--- src/rtl/calc_pkg.sv ---
// Shared types and constants for the calculator controller.
package calc_pkg;

  // Width of the ALU-completion timeout counter.
  localparam int TMO_W = 8;

  // Default number of WAIT_DONE cycles before giving up on the ALU.
  localparam logic [TMO_W-1:0] TIMEOUT_DEF = 8'd200;

  // Sign-magnitude "-0", shown on the display when an operation fails.
  localparam logic [7:0] ERR_CODE_DEF = 8'h80;

  // Controller states (binary encoded).
  typedef enum logic [2:0] {
    ST_GET_A     = 3'd0,
    ST_GET_B     = 3'd1,
    ST_START     = 3'd2,
    ST_WAIT_DONE = 3'd3,
    ST_SHOW      = 3'd4,
    ST_ERR       = 3'd5
  } state_t;

  // Operation codes understood by the external ALU.
  typedef enum logic [1:0] {
    OP_ADD = 2'd0,
    OP_SUB = 2'd1,
    OP_MUL = 2'd2,
    OP_DIV = 2'd3
  } alu_op_t;

  // True while an ALU operation is being launched or awaited.
  function automatic logic state_is_busy(input state_t s);
    return (s == ST_START) || (s == ST_WAIT_DONE);
  endfunction

endpackage

--- src/rtl/calc_timeout.sv ---
// Clearable up-counter with a terminal flag, used to bound the wait for the ALU.
module calc_timeout
  import calc_pkg::*;
#(
  parameter int W = TMO_W
) (
  input  logic         i_clk,
  input  logic         i_rst_n,
  input  logic         i_clr,
  input  logic         i_en,
  input  logic [W-1:0] i_limit,
  output logic         o_term
);

  logic [W-1:0] r_count;

  // Count enabled cycles; clear has priority over counting.
  always_ff @(posedge i_clk or negedge i_rst_n) begin
    if (!i_rst_n) begin
      r_count <= '0;
    end else if (i_clr) begin
      r_count <= '0;
    end else if (i_en) begin
      r_count <= r_count + 1'b1;
    end
  end

  // Terminal flag is high for the whole cycle in which the count equals the limit.
  assign o_term = (r_count == i_limit);

endmodule

--- src/rtl/calc_ctrl.sv ---
// Calculator controller: collects two operands from switches, runs the external
// ALU, and drives the display unit with operands, results or an error code.
module calc_ctrl
  import calc_pkg::*;
#(
  parameter logic [TMO_W-1:0] TIMEOUT  = TIMEOUT_DEF,
  parameter logic [7:0]       ERR_CODE = ERR_CODE_DEF
) (
  input  logic       i_clk,
  input  logic       i_rst_n,
  input  logic       i_key_enter,
  input  logic [7:0] i_sw,
  input  logic [1:0] i_op_sel,
  input  logic [7:0] i_alu_result,
  input  logic       i_alu_done,
  input  logic       i_alu_ovf,
  output logic [7:0] o_op_a,
  output logic [7:0] o_op_b,
  output logic [1:0] o_alu_op,
  output logic       o_alu_start,
  output logic [7:0] o_disp_val,
  output logic       o_load_ou,
  output logic       o_busy,
  output logic       o_err
);

  state_t     r_state;
  logic       r_key_d;
  logic [7:0] r_op_a;
  logic [7:0] r_op_b;
  alu_op_t    r_alu_op;
  logic [7:0] r_disp_val;
  logic       r_alu_start;
  logic       r_load_ou;

  state_t     w_state_next;
  logic       w_key_pulse;
  logic       w_term;
  logic       w_cnt_clr;
  logic       w_cnt_en;
  logic       w_op_a_ld;
  logic [7:0] w_op_a_next;
  logic       w_op_b_ld;
  logic       w_alu_op_ld;
  logic       w_disp_ld;
  logic [7:0] w_disp_next;
  logic       w_start_next;
  logic       w_load_next;

  // A key press is accepted only on its first high cycle, so a held key counts once.
  assign w_key_pulse = i_key_enter & ~r_key_d;

  calc_timeout #(
    .W(TMO_W)
  ) u_timeout (
    .i_clk  (i_clk),
    .i_rst_n(i_rst_n),
    .i_clr  (w_cnt_clr),
    .i_en   (w_cnt_en),
    .i_limit(TIMEOUT),
    .o_term (w_term)
  );

  // Remember the previous key level for edge detection.
  always_ff @(posedge i_clk or negedge i_rst_n) begin
    if (!i_rst_n) begin
      r_key_d <= 1'b0;
    end else begin
      r_key_d <= i_key_enter;
    end
  end

  // Next-state and datapath-control decode.
  always_comb begin
    w_state_next = r_state;
    w_cnt_clr    = 1'b0;
    w_cnt_en     = 1'b0;
    w_op_a_ld    = 1'b0;
    w_op_a_next  = r_op_a;
    w_op_b_ld    = 1'b0;
    w_alu_op_ld  = 1'b0;
    w_disp_ld    = 1'b0;
    w_disp_next  = r_disp_val;
    w_start_next = 1'b0;
    w_load_next  = 1'b0;

    case (r_state)
      ST_GET_A: begin
        if (w_key_pulse) begin
          w_op_a_ld    = 1'b1;
          w_op_a_next  = i_sw;
          w_disp_ld    = 1'b1;
          w_disp_next  = i_sw;
          w_load_next  = 1'b1;
          w_state_next = ST_GET_B;
        end
      end

      ST_GET_B: begin
        if (w_key_pulse) begin
          w_op_b_ld    = 1'b1;
          w_alu_op_ld  = 1'b1;
          w_disp_ld    = 1'b1;
          w_disp_next  = i_sw;
          w_load_next  = 1'b1;
          w_state_next = ST_START;
        end
      end

      // The start pulse is registered, so it appears in the first WAIT_DONE cycle.
      ST_START: begin
        w_cnt_clr    = 1'b1;
        w_start_next = 1'b1;
        w_state_next = ST_WAIT_DONE;
      end

      // A completion in the terminal cycle is still honoured: done is checked first.
      ST_WAIT_DONE: begin
        w_cnt_en = 1'b1;
        if (i_alu_done) begin
          w_disp_ld   = 1'b1;
          w_load_next = 1'b1;
          if (i_alu_ovf) begin
            w_disp_next  = ERR_CODE;
            w_state_next = ST_ERR;
          end else begin
            w_disp_next  = i_alu_result;
            w_state_next = ST_SHOW;
          end
        end else if (w_term) begin
          w_disp_ld    = 1'b1;
          w_disp_next  = ERR_CODE;
          w_load_next  = 1'b1;
          w_state_next = ST_ERR;
        end
      end

      // Chaining: the displayed result (latched ALU output) becomes operand A.
      ST_SHOW: begin
        if (w_key_pulse) begin
          w_op_a_ld    = 1'b1;
          w_op_a_next  = r_disp_val;
          w_state_next = ST_GET_B;
        end
      end

      ST_ERR: begin
        if (w_key_pulse) begin
          w_state_next = ST_GET_A;
        end
      end

      default: begin
        w_state_next = ST_GET_A;
      end
    endcase
  end

  // State register.
  always_ff @(posedge i_clk or negedge i_rst_n) begin
    if (!i_rst_n) begin
      r_state <= ST_GET_A;
    end else begin
      r_state <= w_state_next;
    end
  end

  // Operand, op-code and display registers hold until explicitly reloaded.
  always_ff @(posedge i_clk or negedge i_rst_n) begin
    if (!i_rst_n) begin
      r_op_a     <= '0;
      r_op_b     <= '0;
      r_alu_op   <= OP_ADD;
      r_disp_val <= '0;
    end else begin
      if (w_op_a_ld) begin
        r_op_a <= w_op_a_next;
      end
      if (w_op_b_ld) begin
        r_op_b <= i_sw;
      end
      if (w_alu_op_ld) begin
        r_alu_op <= alu_op_t'(i_op_sel);
      end
      if (w_disp_ld) begin
        r_disp_val <= w_disp_next;
      end
    end
  end

  // Registered strobes; the load strobe is never allowed on two consecutive cycles.
  always_ff @(posedge i_clk or negedge i_rst_n) begin
    if (!i_rst_n) begin
      r_alu_start <= 1'b0;
      r_load_ou   <= 1'b0;
    end else begin
      r_alu_start <= w_start_next;
      r_load_ou   <= w_load_next & ~r_load_ou;
    end
  end

  assign o_op_a      = r_op_a;
  assign o_op_b      = r_op_b;
  assign o_alu_op    = r_alu_op;
  assign o_alu_start = r_alu_start;
  assign o_disp_val  = r_disp_val;
  assign o_load_ou   = r_load_ou;
  assign o_busy      = state_is_busy(r_state);
  assign o_err       = (r_state == ST_ERR);

endmodule

--- config.mk ---
export PLATFORM = asap7
export DESIGN_NAME = calc_ctrl
export DESIGN_NICKNAME = d
export VERILOG_FILES = /design/src/rtl/calc_pkg.sv /design/src/rtl/calc_timeout.sv /design/src/rtl/calc_ctrl.sv
export SDC_FILE = /design/constraint.sdc
export NUM_CORES = 1
export LEC_CHECK = 0
export ABC_AREA = 1
export BUFFER_PORTS_ARGS = -buffer_cell BUFx2_ASAP7_75t_R
export CELL_PAD_IN_SITES_DETAIL_PLACEMENT = 1
export CELL_PAD_IN_SITES_GLOBAL_PLACEMENT = 1
export CORE_UTILIZATION = 30
export CORNER = TC
export DETAILED_ROUTE_END_ITERATION = 8
export PLACE_DENSITY = 0.69
export SLEW_MARGIN = 20
export SYNTH_ARGS = -nofsm -noshare
export SYNTH_HDL_FRONTEND = slang
export SYNTH_HIERARCHICAL = 1
export SYNTH_MINIMUM_KEEP_SIZE = 0
export SYNTH_SLANG_ARGS = --single-unit
--- constraint.sdc ---
# times in ps, capacitances in fF
create_clock -name i_clk -period 670 [get_ports i_clk]
set_input_delay 134 -clock i_clk [delete_from_list [all_inputs] [get_ports i_clk]]
set_output_delay 134 -clock i_clk [all_outputs]
set_load 5 [all_outputs]
Word-level counts from Yosys, hierarchy flattened:

Cells that the tools add are included.

* memories kept: 0
* memory bits (read-only): 0
* register bits: 40
* latch bits: 0
* bits in writable memories: 0
* logic and storage cells: 61
* output and inout port bits: 30

* shifts and indexed selects: 0
* multipliers: 0
* equal/unequal tests: 13
* magnitude comparators: 0
* add/sub/neg operators: 1
* bitwise operators: 4
* multiplexer cells: 24
* divide/modulo/power cells: 0
* reductions and logical operators: 10

Operator list (number)
* two-way mux 8 bit: 7
* case mux 8 bit (2 select lines): 2
* two-way mux 3 bit: 5
* case mux 3 bit (5 select lines): 1
* AND reduction 4 bit: 3
* adder 8 x 1 -> 8 bit, second input constant: 1
* == test 8 bit, second input constant: 1
* two-way mux 1 bit: 8
* == test 3 x 2 -> 1 bit, second input constant: 2
* == test 3 bit, second input constant: 2
* != test 2 x 1 -> 1 bit, second input constant: 3
* != test 2 bit, second input constant: 3
* nonzero test 2 bit: 3
* OR reduction 2 bit: 2
* == test 3 x 1 -> 1 bit, second input constant: 1
* zero test 3 bit: 1
* != test 3 x 2 -> 1 bit, second input constant: 1
* bitwise AND 1 bit: 2
* inverter 1 bit: 2
* case mux 1 bit (2 select lines): 1
* logical OR 1 bit: 1

Logic depth before layout (Yosys ltp):

Gate-level depths: netlist of the first run.

* word-level depth: 5
* mapped depth: 10

Modules after synthesis:

Netlist of the first run, hierarchy kept.

Modules (own cells, without submodules)
* calc_ctrl: area each 26.929 um^2, cells each 188, instances 1, sequential area each 12.131 um^2
* calc_timeout: area each 8.558 um^2, cells each 56, instances 1, sequential area each 3.033 um^2

Worst setup path after synthesis of the first run:

No wires, ideal clock.

* path kind: register -> register
* start point: register u_timeout.r_count[0]
* end point: register r_state[2]
* library setup time: 24.3 ps
* clock period less this slack: 311.3 ps
* data required time: 645.7 ps
* path buffers: 0
* arrival: 287.0 ps
* cell stages (with the launch flop): 10
* slack: 358.7 ps
* cells stage by stage: DFFASRHQNx1 -> XNOR2x2 -> OR4x1 -> NOR2x1 -> NOR2x1 -> INVx1 -> NOR2x1 -> NOR2x1 -> INVx1 -> AOI21x1

* word-level cells in the longest chain between the ends: 3

Ends and longest elaborated chain
* from (decl): line calc_timeout.sv:15 `logic [W-1:0] r_count;`
* from (signal assigned): line calc_timeout.sv:24 `r_count <= r_count + 1'b1;`
* == test 8 bit: line calc_timeout.sv:29 `assign o_term = (r_count == i_limit);`
* named net w_term: line calc_ctrl.sv:38 `logic w_term;`
* != test 3 x 2 -> 1 bit (no line)
* AND reduction 4 bit (no line)
* to (signal assigned): line calc_ctrl.sv:164 `r_state <= w_state_next;`
* to (decl): line calc_ctrl.sv:27 `state_t r_state;`

The timed path passes the listed nets, and every way through them passes these cells.
A chain may end at the register's enable or synchronous reset.

Worst setup path after layout of the first run:

* start point: register r_state[1]
* end point: output o_busy

* word-level cells in the longest chain between the ends: 2
* elaborated cells on any way between the ends: 3

Ends and longest elaborated chain
* == test 3 x 2 -> 1 bit: line calc_pkg.sv:33 `return (s == ST_START) || (s == ST_WAIT_DONE);`
* logical OR 1 bit (*): line calc_pkg.sv:33
* to (decl): line calc_ctrl.sv:23 `output logic o_busy,`

Every way passes the cells marked *; elsewhere a longest branch is shown, timed or not.

==> run_results.csv, run 1 <==
group,metric,value,unit
status,status,"complete, no violations",
logic_synthesis,ys_top_cells_by_area,"DFFASRHQNx1 43%, OAI21x1 7.2%, NOR2x1 6.4%, INVx1 5.8%, NAND2x1 4.4%",
logic_synthesis,synth_commonest_cells,"47 x INVx1, 40 x DFFASRHQNx1, 26 x NOR2x1, 22 x OAI21x1, 18 x NAND2x1",
logic_synthesis,yosys.area.top_type,"DFFASRHQNx1",
floorplanning,core_area,114,um2
cells_and_area,regArea,15.2,um2
floorplanning,die_x,12.9,um
global_routing,grt_pass1_wl,1.19,mm
placement,placed_cells,413,
cts,cts_hold_buf,0,
sta,min_period_over_period,59.5,%
cells_and_area,multi_input_area,17.1,um2
detailed_routing,firstDrtPassIters,3,
worst_setup_path,cp.required,536,ps
floorplanning,start_util,31.2,%
sta,worst_slack,271,ps
logic_synthesis,yosysUniqueCellTypes,31,
cts,cts_tree,"built",
worst_setup_path,startpoint_type,"flop",
placement,portBuffers,52,
detailed_routing,num_vias,2388,
floorplanning,die_h,12.9,um
global_routing,grt_max_degree,41,
floorplanning,pin_count,53,
sta,setup_viol,0,
sta,skew,3.76,ps
sta,fin_crit,399,ps
global_routing,grt_usage,5.56,%
cts,cts_setup_buffers,0,
logic_synthesis,ys_ff_latch,40,
cells_and_area,antenna_cells,0,
detailed_routing,drtAntennaViolNets,0,
worst_setup_path,endpoint_kind,"primary output",
logic_synthesis,synth.yosys.warnings,33,
detailed_routing,post-route-drc-count,0,
worst_setup_path,crit_top_cell,"INVx1",
floorplanning,die-area,166,um2
logic_synthesis,synthMostInstantiatedCell,"INVx1",
logic_synthesis,syn_area,35.5,um2
cts,cts_buffers,5,
cts,clock-sinks,40,
logic_synthesis,synth_top_area_share,42.7,%
cts,cts-root-buf,"BUFx4",
power,vdd.ir_drop.worst,2700,uV
cts,h-tree-depth,2,
sta,slew_violations,0,
cells_and_area,fillCellCount,694,
sta,fin_tns_setup,0,ps
logic_synthesis,async_flop_share,100,%
global_routing,grt_pass1_vias,2417,
cells_and_area,nets,365,
sta,hold_viol_final,0,
worst_setup_path,critPathMaxFanout,8,
sta,relSlewSlack,43.7,%
sta,rsz0062_at_grt,"false",
global_routing,grt-ovfl-total,0,
min_path,min_path_type,"flop to flop",
power,leakagePower,26.2,nW
power,p_per_area,8850,nW/um2
cells_and_area,drive_gt1_share,27.5,%
sta,hold_ws,57.9,ps
sta,fmaxAchievable,2510,MHz
cts,clkTransAtPathRegs,25,ps
logic_synthesis,yosysSeqAreaShare,42.7,%
cts,cts_resized,0,
logic_synthesis,avgSynthCellArea,0.145,um2
logic_synthesis,synth-main-ff-cell,"DFFASRHQNx1",
floorplanning,rows,39,
detailed_routing,wl_per_cell,1.70,um
placement,post-place-ws,297,ps
detailed_routing,drt_iter0_markers,34,
worst_setup_path,crit_chain,"INVx1 -> NAND2x1 -> INVx1 -> BUFx2",
worst_setup_path,crit_type,"flop to primary output",
logic_synthesis,syn-instance-count,244,
detailed_routing,viasPerCell,5.69,
worst_setup_path,cp_slowest_stage_delay,97,ps
placement,gp_congestion,0.515,
worst_setup_path,critPathSlowestCell,"DFFASRHQNx1",
cells_and_area,area.growth.synth_to_final,22.7,%
cts,cts_buffer_depth,2,
cts,clk_latency,57,ps
job,max-cap-violations,0,
detailed_routing,wirelength,715,um
worst_setup_path,critical_path_arrival,265,ps
sta,worst_pin_slew,180,ps
placement,dp.final_hpwl,560,um
cells_and_area,instances_no_fill,420,
## through the flow
step	utilization, %	power [mW]	instance area [um2]
final	38.3	0.386	43.6
after global routing	38.3	0.402	43.6
after CTS	38.3	0.389	43.6
after detailed placement	37.6	0.345	42.7
after global placement	37.6	0.344	42.7
after floorplan	-	0.307	37.5
## where the power goes
part	switching [mW]	internal, mW	leakage (nW)
combinational	0.142	0.0717	18.5
clock	0.0237	0.0205	1.01
sequential	0.0246	0.103	6.69
total	0.191	0.195	26.2
## area by class of cell
cell class                 count  area share (%)
tap                           78            5.22
clock buffer                   6            1.64
clock inverter                 1           0.201
sequential                    40            34.8
inverter                      49            5.29
tie                           48            4.82
multi-input combinational    146            39.3
timing repair buffer          52            8.70
## cell usage in the layout (no fill, tap or decap), types with 2 or more instances in the layout
| cell | n |
|---|---|
| BUFx4 | 5 |
| NAND2x1 | 18 |
| NAND2x2 | 4 |
| TIELOx1 | 5 |
| AND3x1 | 11 |
| BUFx2 | 52 |
| AOI211x1 | 8 |
| NAND3x2 | 2 |
| AO21x2 | 10 |
| OR4x1 | 2 |
| TIEHIx1 | 43 |
| XNOR2x2 | 8 |
| NOR2x1 | 26 |
| INVx1 | 47 |
| OR3x1 | 2 |
| DFFASRHQNx1 | 40 |
| OAI21x1 | 22 |
| AOI21x1 | 10 |
| NOR3x1 | 2 |
| AOI22x1 | 8 |
| OA21x2 | 2 |
| NOR2x2 | 5 |
## critical path: cells and delay by family (launching register included)
family	cells	cell delay (ps)
buffers and inverters	3	82
DFF	1	97
and+or+nand+nor	1	29
## kinds of logic (layout without fill, tap and decap cells)
family	Yosys count	count (layout)	share of synthesized area, %
buf+inv	55	108	8.67
other cells	3	48	0.370
compound gates	63	63	22.2
simple gates	75	75	22.4
xor+xnor	8	8	3.62
flops	40	40	42.7
## path summary, 6_finish.rpt
kind | startpoint | to | slack, ps | cells past startpoint
worst max-delay path | r_state[1] | o_busy | 271 | 4
worst min-delay path | o_op_a[3] | o_op_a[3] | 58 | 1
worst max register to register | r_state[1] | u_timeout/r_count[6] | 325 | 9
worst min register to register | o_op_a[3] | o_op_a[3] | 58 | 1
max in group asynchronous | i_rst_n | u_timeout/r_count[5] | 524 | 1
min in group asynchronous | i_rst_n | o_op_a[3] | 106 | 1
## sequential cells by signal, summed over array words and instances (netlist names)
| register | flops |
|---|---|
| o_alu_op | 2 |
| o_alu_start | 1 |
| o_disp_val | 8 |
| o_load_ou | 1 |
| o_op_a | 8 |
| o_op_b | 8 |
| r_key_d | 1 |
| r_state | 3 |
| u_timeout/r_count | 8 |
## metal layers
layer | wire length, um | share of wire, % | up-vias | track usage [%]
M6 | 0 | 0 | 0 | 0
M2 | 288 | 40 | 1344 | 12.6
M4 | 54 | 7.6 | 28 | 1.79
M3 | 349 | 49 | 95 | 11.3
M5 | 22 | 3.1 | 0 | 1.40
M7 | 0 | 0 | - | 0
M1 | - | - | 921 | -
(Power assumes the default switching activity.)
==> run 2: changes to the inputs <==
Clock period 670 ps to 370 ps, I/O delays scaled along.
==> run_results.csv, run 2 (synthesis gave the netlist of run 1 again) <==
group,metric,value,unit
cells_and_area,nets,370,
cts,cts-root-buf,"BUFx4",
status,status,"complete, no violations",
sta,hold_ws,18.0,ps
power,power.internal,361,uW
global_routing,grt_usage,5.84,%
power,power.switching,347,uW
floorplanning,die_h,12.9,um
placement,dp.final_hpwl,593,um
cells_and_area,post-route-util,38.7,%
sta,setup_viol,0,
floorplanning,core_area,114,um2
global_routing,grt_pass1_wl,1.23,mm
cells_and_area,fillCellCount,712,
global_routing,grt-ovfl-total,0,
sta,worst_pin_slew,185,ps
sta,hold_viol_final,0,
detailed_routing,wirelength,759,um
detailed_routing,num_vias,2405,
sta,worst_slack,49.1,ps
placement,post-place-ws,55.9,ps
cts,cts_tree,"built",
floorplanning,rows,39,
global_routing,grt_pass1_vias,2404,
detailed_routing,wl_per_cell,1.78,um
power,power_frac_comb,57.8,%
floorplanning,die_x,12.9,um
worst_setup_path,crit_type,"flop to primary output",
cts,cts_buffers,5,
placement,place_area,43.2,um2
detailed_routing,viasPerCell,5.65,
worst_setup_path,startpoint_type,"flop",
power,leakagePower,26.9,nW
cts,cts_hold_buf,0,
sta,fmaxAchievable,3120,MHz
cells_and_area,final_common_cell,"BUFx2",
power,p_seq_share,30.6,%
placement,placed_cells,418,
cts,cts_resized,0,
power,clockPowerShare,11.6,%
cells_and_area,area.growth.synth_to_final,24.1,%
worst_setup_path,cp.required,296,ps
cts,h-tree-depth,2,
cts,clock-sinks,40,
sta,fin_tns_setup,0,ps
power,swShare,49.0,%
cts,cts_buffer_depth,2,
floorplanning,start_util,31.2,%
detailed_routing,drtAntennaViolNets,0,
sta,min_period_over_period,86.7,%
sta,rsz0062_at_grt,"false",
cts,clk_latency,56,ps
cells_and_area,instances_no_fill,426,
detailed_routing,firstDrtPassIters,2,
placement,portBuffers,52,
cts,cts_setup_buffers,0,
min_path,min_path_type,"input pin to flop",
floorplanning,die-area,166,um2
sta,skew,3.30,ps
floorplanning,pin_count,53,
cells_and_area,stdcell_area,44.0,um2
sta,slew_violations,0,
worst_setup_path,endpoint_kind,"primary output",
cells_and_area,antenna_cells,0,
worst_setup_path,critPathMaxFanout,10,
global_routing,grt_max_degree,41,
detailed_routing,post-route-drc-count,0,
cells_and_area,drive_gt1_share,28.7,%
sta,fin_crit,321,ps
cells_and_area,final_cell_mix,"53 x BUFx2, 47 x INVx1, 43 x TIEHIx1",
cts,clkTransAtPathRegs,23,ps
worst_setup_path,critical_path_arrival,247,ps
power,power.total,708,uW
power,vdd.ir_drop.worst,5170,uV
placement,gp_congestion,0.521,
job,max-cap-violations,0,
sta,relSlewSlack,42.3,%
power,p_per_area,16100,nW/um2
detailed_routing,drt_iter0_markers,34,
run 2: changes by cell type in the layout (fill, tap and decap cells not counted):
| cell | change |
|---|---|
| BUFx3 | +5 |
| INVx4 | -1 |
| INVx3 | +1 |
| BUFx2 | +1 |
run 2: worst paths after layout:
kind	start	endpoint	slack, ps	cells after the start
max	r_state[2]	o_err	49	4
min	i_key_enter	r_key_d	18	1
max reg2reg	u_timeout/r_count[0]	o_disp_val[3]	56	7
min reg2reg	o_op_a[6]	o_op_a[6]	58	1
max in group asynchronous	i_rst_n	u_timeout/r_count[7]	283	1
min in group asynchronous	i_rst_n	o_op_a[2]	48	1
run 2: critical path, stage by stage (launching register included):
cell and delay (ps):
DFFASRHQNx1 79, BUFx3 39, INVx8 17, AND3x1 27, BUFx2 28
run 2: layout make-up:
cell class | instances | area, um2 | share of cell area, %
Sequential cell | 40 | 15.2 | 34.4
Timing Repair Buffer | 57 | 4.23 | 9.60
Clock inverter | 1 | 0.0729 | 0.166
Tie cell | 48 | 2.10 | 4.77
Multi-Input combinational cell | 146 | 17.1 | 38.9
Tap cell | 78 | 2.27 | 5.16
Clock buffer | 7 | 0.787 | 1.79
Inverter | 49 | 2.30 | 5.23
run 2: power groups by stage:
stage / logic [mW] / registers, mW / clock network (mW)
floorplan: 0.336 / 0.219 / 0
global placement: 0.410 / 0.220 / 0
detailed placement: 0.413 / 0.221 / 0
CTS: 0.413 / 0.217 / 0.0845
global route: 0.431 / 0.220 / 0.0877
finish: 0.409 / 0.217 / 0.0823
run 2: metal layers:
layer	routed length (um)	GRT usage, %
M4	56	1.72
M5	22	1.45
M2	302	13.3
M6	0	0
M7	0	0
M3	378	12.0
==> run 3: changes to the inputs <==
Clock period 370 ps to 363 ps, I/O delays scaled along.
==> run_results.csv, run 3 (synthesis gave the netlist of run 1 again) <==
group,metric,value,unit
sta,skew,3.05,ps
worst_setup_path,rrSetupSlack,52,ps
global_routing,grt_pass1_vias,2423,
cells_and_area,antenna_cells,0,
power,p_per_area,16300,nW/um2
cts,cts_buffer_depth,2,
detailed_routing,wl_m3,387,um
detailed_routing,firstDrtPassIters,2,
sta,fin_crit,332,ps
worst_setup_path,critPathMaxFanout,10,
detailed_routing,viasPerCell,5.69,
global_routing,grt_pass1_wl,1.20,mm
global_routing,grt-ovfl-total,0,
cells_and_area,area.growth.synth_to_final,24.2,%
floorplanning,die_h,12.9,um
detailed_routing,wirelength,759,um
global_routing,grt_usage,5.80,%
detailed_routing,drt_iter0_markers,42,
floorplanning,rows,39,
sta,rsz0062_at_grt,"false",
cts,cts_tree,"built",
sta,slew_violations,0,
worst_setup_path,cp.required,290,ps
cells_and_area,nets,371,
worst_setup_path,crit_type,"flop to primary output",
cells_and_area,fillCellCount,726,
worst_setup_path,startpoint_type,"flop",
sta,fmaxAchievable,3010,MHz
sta,hold_ws,17.0,ps
sta,min_period_over_period,91.5,%
floorplanning,die-area,166,um2
cts,cts_setup_buffers,0,
detailed_routing,drt-m2-wl,297,um
worst_setup_path,critical_path_arrival,260,ps
job,max-cap-violations,0,
global_routing,grt_max_degree,41,
floorplanning,die_x,12.9,um
cts,cts_resized,0,
status,status,"complete, no violations",
floorplanning,core_area,114,um2
min_path,min_path_type,"input pin to flop",
detailed_routing,wl_per_cell,1.78,um
cts,clock-sinks,40,
placement,gp_congestion,0.529,
sta,fin_tns_setup,0,ps
detailed_routing,num_vias,2429,
cts,clkTransAtPathRegs,26,ps
power,leakagePower,26.9,nW
cts,cts_hold_buf,0,
placement,dp.final_hpwl,576,um
cells_and_area,final_common_cell,"BUFx2",
cells_and_area,final_cell_mix,"52 x BUFx2, 47 x INVx1, 43 x TIEHIx1",
cells_and_area,drive_gt1_share,28.9,%
detailed_routing,wl_m4,54,um
floorplanning,pin_count,53,
sta,hold_viol_final,0,
worst_setup_path,endpoint_kind,"primary output",
detailed_routing,post-route-drc-count,0,
cts,clk_latency,57,ps
detailed_routing,drtAntennaViolNets,0,
placement,portBuffers,52,
sta,relSlewSlack,43.8,%
power,vdd.ir_drop.worst,5620,uV
floorplanning,start_util,31.2,%
cts,h-tree-depth,2,
sta,worst_pin_slew,180,ps
cts,cts_buffers,5,
cts,cts-root-buf,"BUFx4",
sta,setup_viol,0,
-- run 3: report_power, final --
part | leakage [nW] | switching [mW] | internal (mW)
registers | 6.69 | 0.0309 | 0.189
logic | 19.3 | 0.281 | 0.140
clock network | 0.929 | 0.0497 | 0.0295
total | 26.9 | 0.361 | 0.359
-- run 3: metrics by stage --
stage	setup WS (ps)	power (mW)	util, %	instance area (um2)	std cells
floorplan	51.7	0.566	-	37.5	289
global placement	57.7	0.644	38.1	43.3	419
CTS	28.3	0.727	38.7	44.1	427
global route	21.2	0.750	38.7	44.1	427
detailed placement	53.2	0.649	38.1	43.3	419
finish	30.7	0.720	38.7	44.1	427
-- run 3: path summary, 6_finish.rpt --
path                                 end  depth (start not counted)                 start
min in group asynchronous      o_op_a[3]                          1               i_rst_n
setup / recovery                   o_err                          4            r_state[2]
hold reg to reg                o_op_a[4]                          1             o_op_a[4]
setup reg to reg           o_disp_val[3]                          7  u_timeout/r_count[4]
hold / removal                   r_key_d                          1           i_key_enter
max in group asynchronous    o_alu_op[1]                          1               i_rst_n
-- run 3: critical path: stages, from the launching register on --
cell and delay, ps:
DFFASRHQNx1 92, BUFx3 40, INVx8 15, AND3x1 26, BUFx2 28
-- run 3: per-layer routing --
metal,vias to the layer above,share of wire (%),global-route usage [%]
M7,-,0,0
M6,0,0,0
M5,0,2.6,1.52
M4,27,7.1,2.05
M3,105,51,12.4
M2,1363,39,12.2
M1,934,-,-
-- run 3: area by class of cell --
| cell class | instances | area [um2] | share of cell area (%) |
|---|---|---|---|
| multi-input combinational | 146 | 17.1 | 38.8 |
| clock inverter | 3 | 0.277 | 0.629 |
| clock buffer | 5 | 0.510 | 1.16 |
| sequential | 40 | 15.2 | 34.4 |
| inverter | 49 | 2.30 | 5.23 |
| timing repair buffer | 58 | 4.32 | 9.79 |
| tie | 48 | 2.10 | 4.77 |
| tap | 78 | 2.27 | 5.16 |
